## config.mk

```make
export PLATFORM = asap7
export DESIGN_NAME = fir_coeff_loader
export DESIGN_NICKNAME = d
export VERILOG_FILES = /design/src/rtl/fir_coeff_loader.sv
export SDC_FILE = /design/constraint.sdc
export NUM_CORES = 1
export LEC_CHECK = 0
export BUFFER_PORTS_ARGS = -buffer_cell BUFx2_ASAP7_75t_R
export CELL_PAD_IN_SITES_DETAIL_PLACEMENT = 0
export CELL_PAD_IN_SITES_GLOBAL_PLACEMENT = 1
export CORE_MARGIN = 2.5
export CORE_UTILIZATION = 43
export CORNER = TC
export DETAILED_ROUTE_END_ITERATION = 8
export PLACE_DENSITY_LB_ADDON = 0.1
export SLEW_MARGIN = 20
export SYNTH_ARGS = -nofsm -noshare
export SYNTH_HDL_FRONTEND = slang
export SYNTH_SLANG_ARGS = --single-unit
```

## constraint.sdc

```tcl
# times in ps, capacitances in fF
create_clock -name clk -period 470 [get_ports clk]
set_clock_uncertainty 10 [all_clocks]
set_input_delay 94 -clock clk [delete_from_list [all_inputs] [get_ports clk]]
set_output_delay 94 -clock clk [all_outputs]
set_load 1 [all_outputs]
```

## src/rtl/fir_coeff_loader.sv

```systemverilog
// rtl/fir_coeff_loader.sv - AHB-Lite initiator that loads FIR coefficients from a stream
// One halfword write per coefficient, then a word write of {rate, enable} to the control register.
module fir_coeff_loader #(
  parameter int          DW         = 16,
  parameter logic [31:0] COEFF_BASE = 32'h0000_0000,
  parameter logic [31:0] CTRL_ADDR  = 32'h0000_0800,
  parameter int          MAX_TAPS   = 1024,
  parameter int          CW         = 11
) (
  input  logic          clk,
  input  logic          reset_n,
  input  logic          start,
  output logic          busy,
  output logic          done,
  output logic          error,
  output logic [CW-1:0] count,
  input  logic [DW-1:0] tdata_s,
  input  logic          tvalid_s,
  input  logic          tlast_s,
  output logic          tready_s,
  output logic [31:0]   haddr_m,
  output logic [2:0]    hburst_m,
  output logic [2:0]    hsize_m,
  output logic [1:0]    htrans_m,
  output logic [31:0]   hwdata_m,
  output logic          hwrite_m,
  input  logic [31:0]   hrdata_m,
  input  logic          hready_m,
  input  logic          hresp_m
);

  typedef enum logic [2:0] {
    S_IDLE, S_LOAD, S_C_ADDR, S_C_DATA, S_R_ADDR, S_R_DATA, S_DONE, S_ERR
  } state_t;

  localparam logic [1:0]    HTRANS_IDLE   = 2'b00;
  localparam logic [1:0]    HTRANS_NONSEQ = 2'b10;
  localparam logic [2:0]    HSIZE_HALF    = 3'b001;
  localparam logic [2:0]    HSIZE_WORD    = 3'b010;
  localparam logic [CW-1:0] LAST_COUNT    = CW'(MAX_TAPS);

  state_t        state_q, state_d;
  logic [15:0]   coeff_q, coeff_d;
  logic          last_q, last_d;
  logic [CW-1:0] count_d;
  logic          error_d;
  logic          busy_d;
  logic          done_d;
  logic          tready_d;
  logic [1:0]    htrans_d;
  logic          hwrite_d;
  logic [2:0]    hsize_d;
  logic [31:0]   haddr_d;
  logic [31:0]   hwdata_d;
  logic          unused_hrdata;

  assign unused_hrdata = ^hrdata_m;
  assign hburst_m      = 3'b000;

  always_comb begin
    state_d = state_q;
    coeff_d = coeff_q;
    last_d  = last_q;
    count_d = count;
    error_d = error;
    case (state_q)
      S_IDLE: begin
        if (start) begin
          count_d = '0;
          error_d = 1'b0;
          state_d = S_LOAD;
        end
      end
      S_LOAD: begin
        if (tvalid_s && tready_s) begin
          coeff_d = 16'(tdata_s);
          last_d  = tlast_s;
          state_d = S_C_ADDR;
        end
      end
      S_C_ADDR: begin
        if (hready_m) state_d = S_C_DATA;
      end
      S_C_DATA: begin
        // ERROR aborts on its first cycle, before the slave raises hready
        if (hresp_m) begin
          state_d = S_ERR;
        end else if (hready_m) begin
          count_d = count + CW'(1);
          state_d = (last_q || count_d == LAST_COUNT) ? S_R_ADDR : S_LOAD;
        end
      end
      S_R_ADDR: begin
        if (hready_m) state_d = S_R_DATA;
      end
      S_R_DATA: begin
        if (hresp_m)       state_d = S_ERR;
        else if (hready_m) state_d = S_DONE;
      end
      S_DONE:  state_d = S_IDLE;
      S_ERR:   state_d = S_IDLE;
      default: state_d = S_IDLE;
    endcase
    if (state_d == S_ERR) error_d = 1'b1;

    // Outputs are registered, so they are derived from the state being entered
    busy_d   = !(state_d inside {S_IDLE, S_DONE, S_ERR});
    done_d   = (state_d == S_DONE);
    tready_d = (state_d == S_LOAD);
    htrans_d = (state_d inside {S_C_ADDR, S_R_ADDR}) ? HTRANS_NONSEQ : HTRANS_IDLE;
    hwrite_d = (state_d inside {S_C_ADDR, S_R_ADDR});
    hsize_d  = (state_d inside {S_R_ADDR, S_R_DATA}) ? HSIZE_WORD : HSIZE_HALF;

    haddr_d = haddr_m;
    if (state_d == S_C_ADDR)      haddr_d = COEFF_BASE + 32'({count_d, 1'b0});
    else if (state_d == S_R_ADDR) haddr_d = CTRL_ADDR;

    hwdata_d = hwdata_m;
    if (state_d == S_C_DATA)      hwdata_d = {16'h0000, coeff_d};
    else if (state_d == S_R_DATA) hwdata_d = {16'(count_d), 15'h0000, 1'b1};
  end

  always_ff @(posedge clk or negedge reset_n) begin
    if (!reset_n) begin
      state_q  <= S_IDLE;
      coeff_q  <= '0;
      last_q   <= 1'b0;
      count    <= '0;
      error    <= 1'b0;
      busy     <= 1'b0;
      done     <= 1'b0;
      tready_s <= 1'b0;
      htrans_m <= HTRANS_IDLE;
      hwrite_m <= 1'b0;
      hsize_m  <= HSIZE_HALF;
      haddr_m  <= '0;
      hwdata_m <= '0;
    end else begin
      state_q  <= state_d;
      coeff_q  <= coeff_d;
      last_q   <= last_d;
      count    <= count_d;
      error    <= error_d;
      busy     <= busy_d;
      done     <= done_d;
      tready_s <= tready_d;
      htrans_m <= htrans_d;
      hwrite_m <= hwrite_d;
      hsize_m  <= hsize_d;
      haddr_m  <= haddr_d;
      hwdata_m <= hwdata_d;
    end
  end

endmodule

```

==> results.md, run 1 <==
* Max capacitance violation total at 0
* Tcrit/Tclk final at 84.9%
* Fraction of M4 tracks used by global routing at 2.80%
* Fraction of layout cells with a size suffix above 1 at 35.5%
* DIE AREA at 310 sq um
* Number of flip-flops and latches in the synthesized netlist at 76
* Width of the chip at 17.6 um
* Core Footprint at 152 sq um
* Launching point of the worst reg2reg path: state_q[1]
* Remaining routing DRC violations at 0
* Status: finished, final reports clean
* Clock tree root buffer cell: BUFx4
* Pwr dens at 14400 nW/um^2
* Initial DRT Pass Iterations at 4
* Resized Gates After CTS at 0
* Pin slew with the least headroom to its limit at 164 ps
* Clock latency on the worst-skew pair at 63 ps
* Total via count after detailed routing at 4697
* Sequential fraction of the synthesis area at 42.2%
* Data required time of the worst path at 519 ps
* Worst ir drop on vdd at 3990 uV
* Number of setup buffers added after CTS at 0
* Final design instance area without fill at 78.1 sq um
* CTS tree: done
* Sum of internal, switching and leakage power at 1130 uW
* Slew headroom at 48.6%
* Standard-cell row count at 45
* Largest net degree at the start of global routing at 44
* Vertical extent of the die at 17.6 um
* Cts-stage hold buffer count at 0
* Average footprint of a synthesized cell at 0.155 sq um
* Setup-violating endpoint count in the final report at 0
* Max-slew violations at 0
* Data arrival at the endpoint of the critical path at 448 ps
* Total area of sequential cells at 28.8 sq um
* Via count of the first global-routing pass at 4168
* Vias per cell at 7.04
* Startpoint class of the critical path: flip-flop
* Drt initial violations at 129
* Clock tree sinks at 76
* Placed instance area at 76.5 sq um
* Area growth from synthesis to layout at 14.4%
* Number of top-level design ports at 143
* Post-DP HPWL at 1160 um
* Number of nets in the finished design at 630
* Reported leakage power at 0.0485 uW
* Unrepaired setup endpoints after global routing: no
* CTS H-tree lvls at 3
* Final setup TNS at 0 ps
* Average detailed-routed wire length per instance at 2.40 um
* Hold WC Path Type: primary input to flip-flop
* TritonCTS buffer count at 9
* Clock transition at path regs at 22 ps
* Port bufs at 79
* Number of cells produced by synthesis at 440
* Final antenna diode count at 0
* Synth warn at 1
* Cell area after synthesis at 68.3 sq um
* Hold violation count in the final report at 0
* M2 Track Usage GR at 13.7%
* Largest fanout on the critical path at 37
* Layout filler cell count at 779
* Origin of the worst min-delay path: tdata_s[0]
* Critical path class: flip-flop to flip-flop
* Max clock buf depth at 2
* Top library cells by usage in the layout, fill and taps aside: 79 x BUFx2, 76 x DFFASRHQNx1, 76 x TIEHIx1, 67 x INVx1, 38 x OA221x2
* Global route overflow at 0
* Post-layout minimum cycle time at 399 ps
* M3 Usage GRT at 11.2%
* Area used by multi-input combinational logic at 30.7 sq um
* Starting Density at 44.8%
* Busiest layer in global routing: M2
* Total Routed Length at 1600 um
* Leading cell type in the layout, fill and taps excluded: BUFx2
* Global-route wire length before repair at 2400 um
* Type of element capturing the critical path: flip-flop
* Remaining antenna violation count at 0
* Peak clock frequency supported by timing at 2510 MHz
* Startpoint of the most critical setup path: state_q[1]
* Routability-driven placement congestion ratio at 0.527
* All-Layer GR Usage at 6.17%
* Number of different library cells in the post-synthesis netlist at 40
## where the power goes
group          switching [uW]  internal, uW
Combinational             356           319
Clock                    64.3          60.2
Sequential               42.8           285
Total                     463           664
## Yosys cell counts (all sizes together)
cell       instances  area, sq um
AND2              11         1.02
AND3              19         1.66
AND4               7        0.714
AND5               2        0.233
AO21              13         1.14
AO211             15         3.50
AO22               1        0.146
AO221             21         3.06
AO32               3        0.350
AOI21              2        0.233
AOI221             1        0.204
BUF               68         5.64
DFFASRHQN         76         28.8
INV               69         3.06
NAND2             23         2.01
NAND3              1        0.292
NOR2               6        0.525
NOR3               1        0.160
OA21              24         2.45
OA211              4        0.467
OA22               1        0.146
OA221             38         8.86
OA33               1        0.146
OAI21              5        0.583
OAI22              1        0.146
OR2                4        0.350
OR3                4        0.350
OR4               11         1.12
OR5                4        0.467
TIEHI              1       0.0437
TIELO              1       0.0437
XNOR2              1        0.160
XOR2               1        0.160
## cells by family after synthesis
| group | count (synthesis) | share of synthesized area, % |
|---|---|---|
| AOI/OAI and AO/OA | 130 | 31.4 |
| DFF | 76 | 42.2 |
| other | 2 | 0.128 |
| and+or+nand+nor | 93 | 13.0 |
| xor gates and xnor gates | 2 | 0.470 |
| buffers and inverters | 137 | 12.8 |
## layer usage
layer / wire, um / vias to the layer above
M1: - / 1703
M5: 85 / 0
M2: 607 / 2638
M3: 721 / 290
M4: 188 / 66
M6: 0 / 0
M7: 0 / -
## layout make-up
cell class                 instances  area share (%)
clock inverter                     1          0.0933
timing repair buffer              87            8.57
inverter                          69            3.92
tap                               90            3.36
sequential                        76            36.9
clock buffer                      12            1.92
tie                              107            5.99
multi-input combinational        225            39.3
## state kept, by name, indices dropped and copies added, names as in the netlist, 2 cells and up
signal,cells
coeff_q,16
count,11
haddr_m,11
hsize_m,2
hwdata_m,27
state_q,3
## per-stage QoR
stage                     std cells  worst slack [ps]  hold WS (ps)  util [%]
after global routing            667              65.9          36.1      51.3
final                           667              71.0          40.7      51.3
after floorplan                 545               113          45.4         -
after global placement          654              62.4          47.9      50.3
after CTS                       667              78.3          38.6      51.3
after detailed placement        654              60.0          48.4      50.3
## worst paths after layout
path,to,slack [ps],depth (start not counted)
min in group asynchronous,haddr_m[6],43,1
setup / recovery,hwdata_m[25],71,6
setup reg to reg,hwdata_m[25],71,6
hold / removal,coeff_q[0],41,3
hold reg to reg,error,48,1
max in group asynchronous,hwdata_m[11],290,2
## critical path, stage by stage, from the launching register on
cell and delay (ps):
DFFASRHQNx1 99, NOR2x1 53, NAND2x1 47, OAI21x1 17, BUFx3 44, OA221x2 57
AO221x1 31
Power figures use the tool's default switching activity.
==> inputs of run 2 (changes only) <==
ABC_AREA = 1   (was unset)
CORE_UTILIZATION = 41   (was 43)
clock period = 409 ps   (was 470 ps; I/O delays follow)
==> results.md, run 2 <==
* Global-route wire length before repair at 2060 um (-14%)
* TritonCTS buffer count at 9 (unchanged)
* All-Layer GR Usage at 5.46% (-0.71 points)
* Largest fanout on the critical path at 6 (-84%)
* M2 Track Usage GR at 11.4% (-2.3 points)
* Vias per cell at 5.88 (-17%)
* Most used standard cell by instance count after synthesis: DFFASRHQNx1
* Fraction of M4 tracks used by global routing at 3.18% (+0.39 points)
* Total Routed Length at 1310 um (-18%)
* Min setup slack post-route at 30.8 ps (-40.3 ps)
* Width of the chip at 17.1 um (-2.8%)
* Drt initial violations at 65 (-50%)
* Most frequent cells after synthesis: 76 x DFFASRHQNx1, 66 x INVx1, 47 x OAI21x1
* Initial DRT Pass Iterations at 3 (-1)
* Area growth from synthesis to layout at 20.8%
* Register with the most flip-flops: hwdata_m
* Fraction of layout cells with a size suffix above 1 at 25.9% (-9.7 points)
* Hold WC Path Type: primary input to async pin
* Via count of the first global-routing pass at 3713 (-11%)
* M3 Usage GRT at 9.78% (-1.4 points)
* Number of nets in the finished design at 626 (-0.63%)
* Vertical extent of the die at 17.1 um (-2.8%)
* Top flip-flop cell by instance count after synthesis: DFFASRHQNx1
* Leading cell type in the layout, fill and taps excluded: BUFx2
* Busiest layer in global routing: M2
* Critical path class: flip-flop to flip-flop
* DIE AREA at 293 sq um (-5.5%)
* CTS H-tree lvls at 3 (unchanged)
* Standard-cell row count at 44 (-2.2%)
* Routability-driven placement congestion ratio at 0.534 (+1.3%)
* Sequential fraction of the synthesis area at 47.9% (+5.7 points)
* Resized Gates After CTS at 0 (unchanged)
* Remaining routing DRC violations at 0 (unchanged)
* Top library cells by usage in the layout, fill and taps aside: 80 x BUFx2, 76 x DFFASRHQNx1, 76 x TIEHIx1, 66 x INVx1, 47 x OAI21x1
* Sum of internal, switching and leakage power at 965 uW (-14%)
* Clock tree sinks at 76 (unchanged)
* Max capacitance violation total at 0 (unchanged)
* Global route overflow at 0 (unchanged)
* Top Registers: hwdata_m: 27 flops, coeff_q: 16 flops
* Port bufs at 79 (unchanged)
* Total via count after detailed routing at 3902 (-17%)
* Post-layout minimum cycle time at 378 ps (-20.7 ps)
* Average detailed-routed wire length per instance at 1.98 um (-18%)
* Number of cells produced by synthesis at 410 (-6.8%)
* Number of flip-flops and latches in the synthesized netlist at 76 (unchanged)
* Number of setup buffers added after CTS at 0 (unchanged)
* Startpoint class of the critical path: flip-flop
* Worst ir drop on vdd at 3590 uV (-10%)
* Final antenna diode count at 0 (unchanged)
* Average footprint of a synthesized cell at 0.147 sq um (-5.5%)
* Max clock buf depth at 2 (unchanged)
* Pwr dens at 13300 nW/um^2 (-7.9%)
* Number of flip-flops in the largest register at 27 (unchanged)
* Setup-violating endpoint count in the final report at 0 (unchanged)
* Post-synth top area cell: DFFASRHQNx1
* Number of different library cells in the post-synthesis netlist at 32 (-20%)
* Status: finished, final reports clean
* Clock tree root buffer cell: BUFx4
* Placement-stage worst setup slack at 32.2 ps (-27.7 ps)
* Slew headroom at 46.1% (-2.5 points)
* Reported leakage power at 0.0488 uW (+0.63%)
* CTS tree: done
* Core Footprint at 143 sq um (-6.0%)
* Clock latency on the worst-skew pair at 63 ps (about the same)
* Max-slew violations at 0 (unchanged)
* Remaining antenna violation count at 0 (unchanged)
* Cells taking the most area after synthesis: DFFASRHQNx1 48%, OAI21x1 9.1%, NAND3x1 8.3%
* Tcrit/Tclk final at 92.5% (+7.6 points)
* Pin slew with the least headroom to its limit at 172 ps (+8.02 ps)
* Largest net degree at the start of global routing at 43 (-2.3%)
* Hold violation count in the final report at 0 (unchanged)
* Data required time of the worst path at 455 ps (-64 ps)
* Final setup TNS at 0 ps (unchanged)
* Data arrival at the endpoint of the critical path at 424 ps (-24 ps)
* Number of top-level design ports at 143 (unchanged)
* Peak clock frequency supported by timing at 2640 MHz (+5.5%)
* Type of element capturing the critical path: flip-flop
* Ys async rst share at 100% (unchanged)
* Fraction of synthesized cell area taken by the top area cell type at 47.9% (+5.7 points)
* Clock transition at path regs at 24 ps (+2 ps)
* Post-DP HPWL at 1060 um (-8.2%)
* Cts-stage hold buffer count at 0 (unchanged)
* Starting Density at 42.0% (-2.8 points)
* Cell area after synthesis at 60.1 sq um (-12%)
* Unrepaired setup endpoints after global routing: no
* Synth warn at 1 (unchanged)
## run 2: per-stage QoR
| stage | hold WS (ps) | util (%) | cell area (sq um) | std cells |
|---|---|---|---|---|
| 6_report | 25.4 | 50.8 | 72.6 | 664 |
| 5_1_grt | 24.8 | 50.8 | 72.6 | 664 |
| 4_1_cts | 27.8 | 50.8 | 72.6 | 664 |
| 3_5_place_dp | 46.7 | 49.4 | 70.7 | 648 |
| 3_3_place_gp | 46.6 | 49.4 | 70.7 | 648 |
| 2_1_floorplan | 44.9 | - | 64.7 | 515 |
## run 2: area by class of cell
type / instances / area [sq um]
clock buffers: 14 / 1.75
inverters: 75 / 3.48
fillers: 817 / 70.4
multi-input cells: 211 / 24.1
tie cells: 107 / 4.68
clock inverters: 2 / 0.160
repair buffers: 91 / 7.10
flip-flops and latches: 76 / 28.8
well taps: 88 / 2.57
## run 2: path summary, 6_finish.rpt
check                           start      endpoint  slack [ps]  cells past startpoint
hold / removal                reset_n      count[7]          25                      1
hold reg to reg            haddr_m[8]    haddr_m[8]          45                      1
setup / recovery           state_q[1]  hwdata_m[15]          31                     11
max in group asynchronous     reset_n    haddr_m[9]         229                      2
min in group clk              tlast_s        last_q          30                      2
setup reg to reg           state_q[1]  hwdata_m[15]          31                     11
## run 2: cell families (layout without fill, tap and decap cells)
family / Yosys count / after routing / synth area share [%]
AO/OA/AOI/OAI: 91 / 91 / 17.1
XOR/XNOR: 1 / 1 / 0.267
buffers and inverters: 121 / 182 / 11.9
flip-flops: 76 / 76 / 47.9
other: 2 / 107 / 0.146
AND/OR/NAND/NOR: 119 / 119 / 22.7
## run 2: critical path, cell delays in order, from the launching register on
cell	delay (ps)
DFFASRHQNx1	74
INVx2	25
NOR2x2	22
INVx2	24
AOI21x1	15
AOI21x1	17
NAND2x1	19
AOI21x1	49
NOR2x2	41
BUFx3	38
NAND3x1	18
OAI21x1	15
## run 2: report_power, final
part | switching [uW] | total [uW] | internal, uW | leakage (uW)
logic | 311 | 489 | 177 | 0.0340
clock network | 74.7 | 155 | 80.6 | 0.00241
registers | 46.1 | 321 | 275 | 0.0124
## run 2: metal layers
metal,wire length (um),share of wire [%],vias up
M1,-,-,1469
M2,497,38,2150
M3,584,45,211
M4,145,11,72
M5,84,6.4,0
M6,0,0,0
M7,0,0,-
==> inputs of run 3 (changes only) <==
ABC_AREA = unset   (was 1)
CORE_UTILIZATION = 43   (was 41)
==> results.md, run 3 (synthesis results as in run 1) <==
* Status: finished, final reports clean
* Leading cell type in the layout, fill and taps excluded: BUFx2
* Number of top-level design ports at 143 (unchanged)
* Clock tree sinks at 76 (unchanged)
* Peak clock frequency supported by timing at 2610 MHz (-1.3%)
* Setup-violating endpoint count in the final report at 0 (unchanged)
* Total Routed Length at 1620 um (+23%)
* Final design instance area without fill at 79.5 sq um (+9.5%)
* Cts-stage hold buffer count at 0 (unchanged)
* Register with the most flip-flops: hwdata_m
* Routed wl M4 at 178 um (+23%)
* Hold WC Path Type: primary input to async pin
* Clock tree root buffer cell: BUFx4
* Post-DP HPWL at 1210 um (+13%)
* Drt initial violations at 96 (+48%)
* Sum of internal, switching and leakage power at 1340 uW (+39%)
* Port bufs at 79 (unchanged)
* Max clock buf depth at 2 (unchanged)
* Post-layout minimum cycle time at 383 ps (+5.17 ps)
* Data required time of the worst path at 456 ps (about the same)
* CTS H-tree lvls at 3 (unchanged)
* Vertical extent of the die at 17.6 um (+2.9%)
* Starting Density at 44.8% (+2.8 points)
* Dominant delay contributor by cell family on the critical path: compound AO/OA/AOI/OAI gates
* Number of cells after detailed placement at 662 (+2.2%)
* Max-slew violations at 0 (unchanged)
* Standard-cell row count at 45 (+2.3%)
* Hold violation count in the final report at 0 (unchanged)
* Remaining antenna violation count at 0 (unchanged)
* Data arrival at the endpoint of the critical path at 431 ps (+7 ps)
* CTS tree: done
* Largest net degree at the start of global routing at 51 (+19%)
* Pwr dens at 16800 nW/um^2 (+27%)
* Count of placed standard cells in the final layout, fillers left out at 678 (+2.1%)
* Fraction of layout cells with a size suffix above 1 at 36.7% (+11 points)
* All-Layer GR Usage at 6.28% (+0.82 points)
* Area growth from synthesis to layout at 16.5%
* Final antenna diode count at 0 (unchanged)
* Via count of the first global-routing pass at 4361 (+17%)
* Average detailed-routed wire length per instance at 2.39 um (+21%)
* Maximum cell stage delay along the critical path at 98 ps (+24 ps)
* Tcrit/Tclk final at 93.7% (+1.3 points)
* CP max stage cell: DFFASRHQNx1
* Routed M2 length at 616 um (+24%)
* Width of the chip at 17.6 um (+2.9%)
* Min setup slack post-route at 25.6 ps (-5.17 ps)
* Top Registers: hwdata_m: 27 flops, coeff_q: 16 flops
* Max capacitance violation total at 0 (unchanged)
* Worst ir drop on vdd at 4410 uV (+23%)
* Clock latency on the worst-skew pair at 64 ps (about the same)
* Final setup TNS at 0 ps (unchanged)
* Cell-by-cell trace of the critical path: OR2x2, OA211x2, AO32x2, BUFx10, OA221x2, AO221x1
* TritonCTS buffer count at 9 (unchanged)
* Total via count after detailed routing at 4834 (+24%)
* Global route overflow at 0 (unchanged)
* Placement-stage worst setup slack at 35.6 ps (+3.32 ps)
* Vias per cell at 7.13 (+21%)
* Clock transition at path regs at 23 ps (about the same)
* Pin slew with the least headroom to its limit at 125 ps (-47.4 ps)
* Number of flip-flops in the largest register at 27 (unchanged)
* Layout filler cell count at 816 (-0.12%)
* Type of element capturing the critical path: flip-flop
* Remaining routing DRC violations at 0 (unchanged)
* Initial DRT Pass Iterations at 4 (+1)
* Number of setup buffers added after CTS at 0 (unchanged)
* Unrepaired setup endpoints after global routing: no
* Core Footprint at 152 sq um (+6.4%)
* DIE AREA at 310 sq um (+5.8%)
* Number of nets in the finished design at 638 (+1.9%)
* Top library cells by usage in the layout, fill and taps aside: 80 x BUFx2, 76 x DFFASRHQNx1, 76 x TIEHIx1, 67 x INVx1, 38 x OA221x2
* Buffer and inverter count on the worst path at 1 (-2)
* Global-route wire length before repair at 2450 um (+19%)
* Critical path class: flip-flop to flip-flop
* Placed instance area at 77.5 sq um (+9.6%)
* Reported leakage power at 0.0510 uW (+4.5%)
* Slew headroom at 60.9% (+15 points)
* Routability-driven placement congestion ratio at 0.518 (-3.0%)
* M3 Routed Length at 732 um (+25%)
* Startpoint class of the critical path: flip-flop
* Resized Gates After CTS at 0 (unchanged)
* Largest fanout on the critical path at 37 (+31)
run 3: metrics by stage:
stage | util (%) | hold slack (ps)
final | 52.3 | 24.7
after global routing | 52.3 | 23.7
after CTS | 52.3 | 23.6
after detailed placement | 50.9 | 48.3
after global placement | 50.9 | 47.7
after floorplan | - | 45.1
run 3: power by group:
group	switching (uW)	total, uW	internal (uW)
Sequential	42.1	369	327
Clock	76.9	167	90.2
Combinational	423	803	381
Total	542	1340	798
run 3: cell type report:
type / count / area (sq um) / share of cell area [%]
multi-input combinational: 225 / 30.7 / 38.6
tie: 107 / 4.68 / 5.88
sequential: 76 / 28.8 / 36.2
tap: 90 / 2.62 / 3.30
clock inverter: 1 / 0.102 / 0.128
timing repair buffer: 95 / 7.63 / 9.59
inverter: 69 / 3.06 / 3.85
clock buffer: 15 / 1.95 / 2.46
run 3: final timing paths:
path / to / slack, ps / from / cells after the start
worst max-delay path: hwdata_m[18] / 26 / state_q[1] / 6
worst min-delay path: haddr_m[4] / 25 / reset_n / 1
worst max register to register: hwdata_m[18] / 26 / state_q[1] / 6
worst min register to register: error / 48 / error / 1
max in group asynchronous: done / 259 / reset_n / 2
min in group clk: last_q / 29 / tlast_s / 2
run 3: per-layer routing:
| metal | vias to the layer above | global-route usage, % | share of wire, % |
|---|---|---|---|
| M1 | 1722 | - | - |
| M2 | 2749 | 14.0 | 38 |
| M3 | 289 | 11.5 | 45 |
| M4 | 74 | 2.75 | 11 |
| M5 | 0 | 2.57 | 5.5 |
| M6 | 0 | 0 | 0 |
| M7 | - | 0 | 0 |
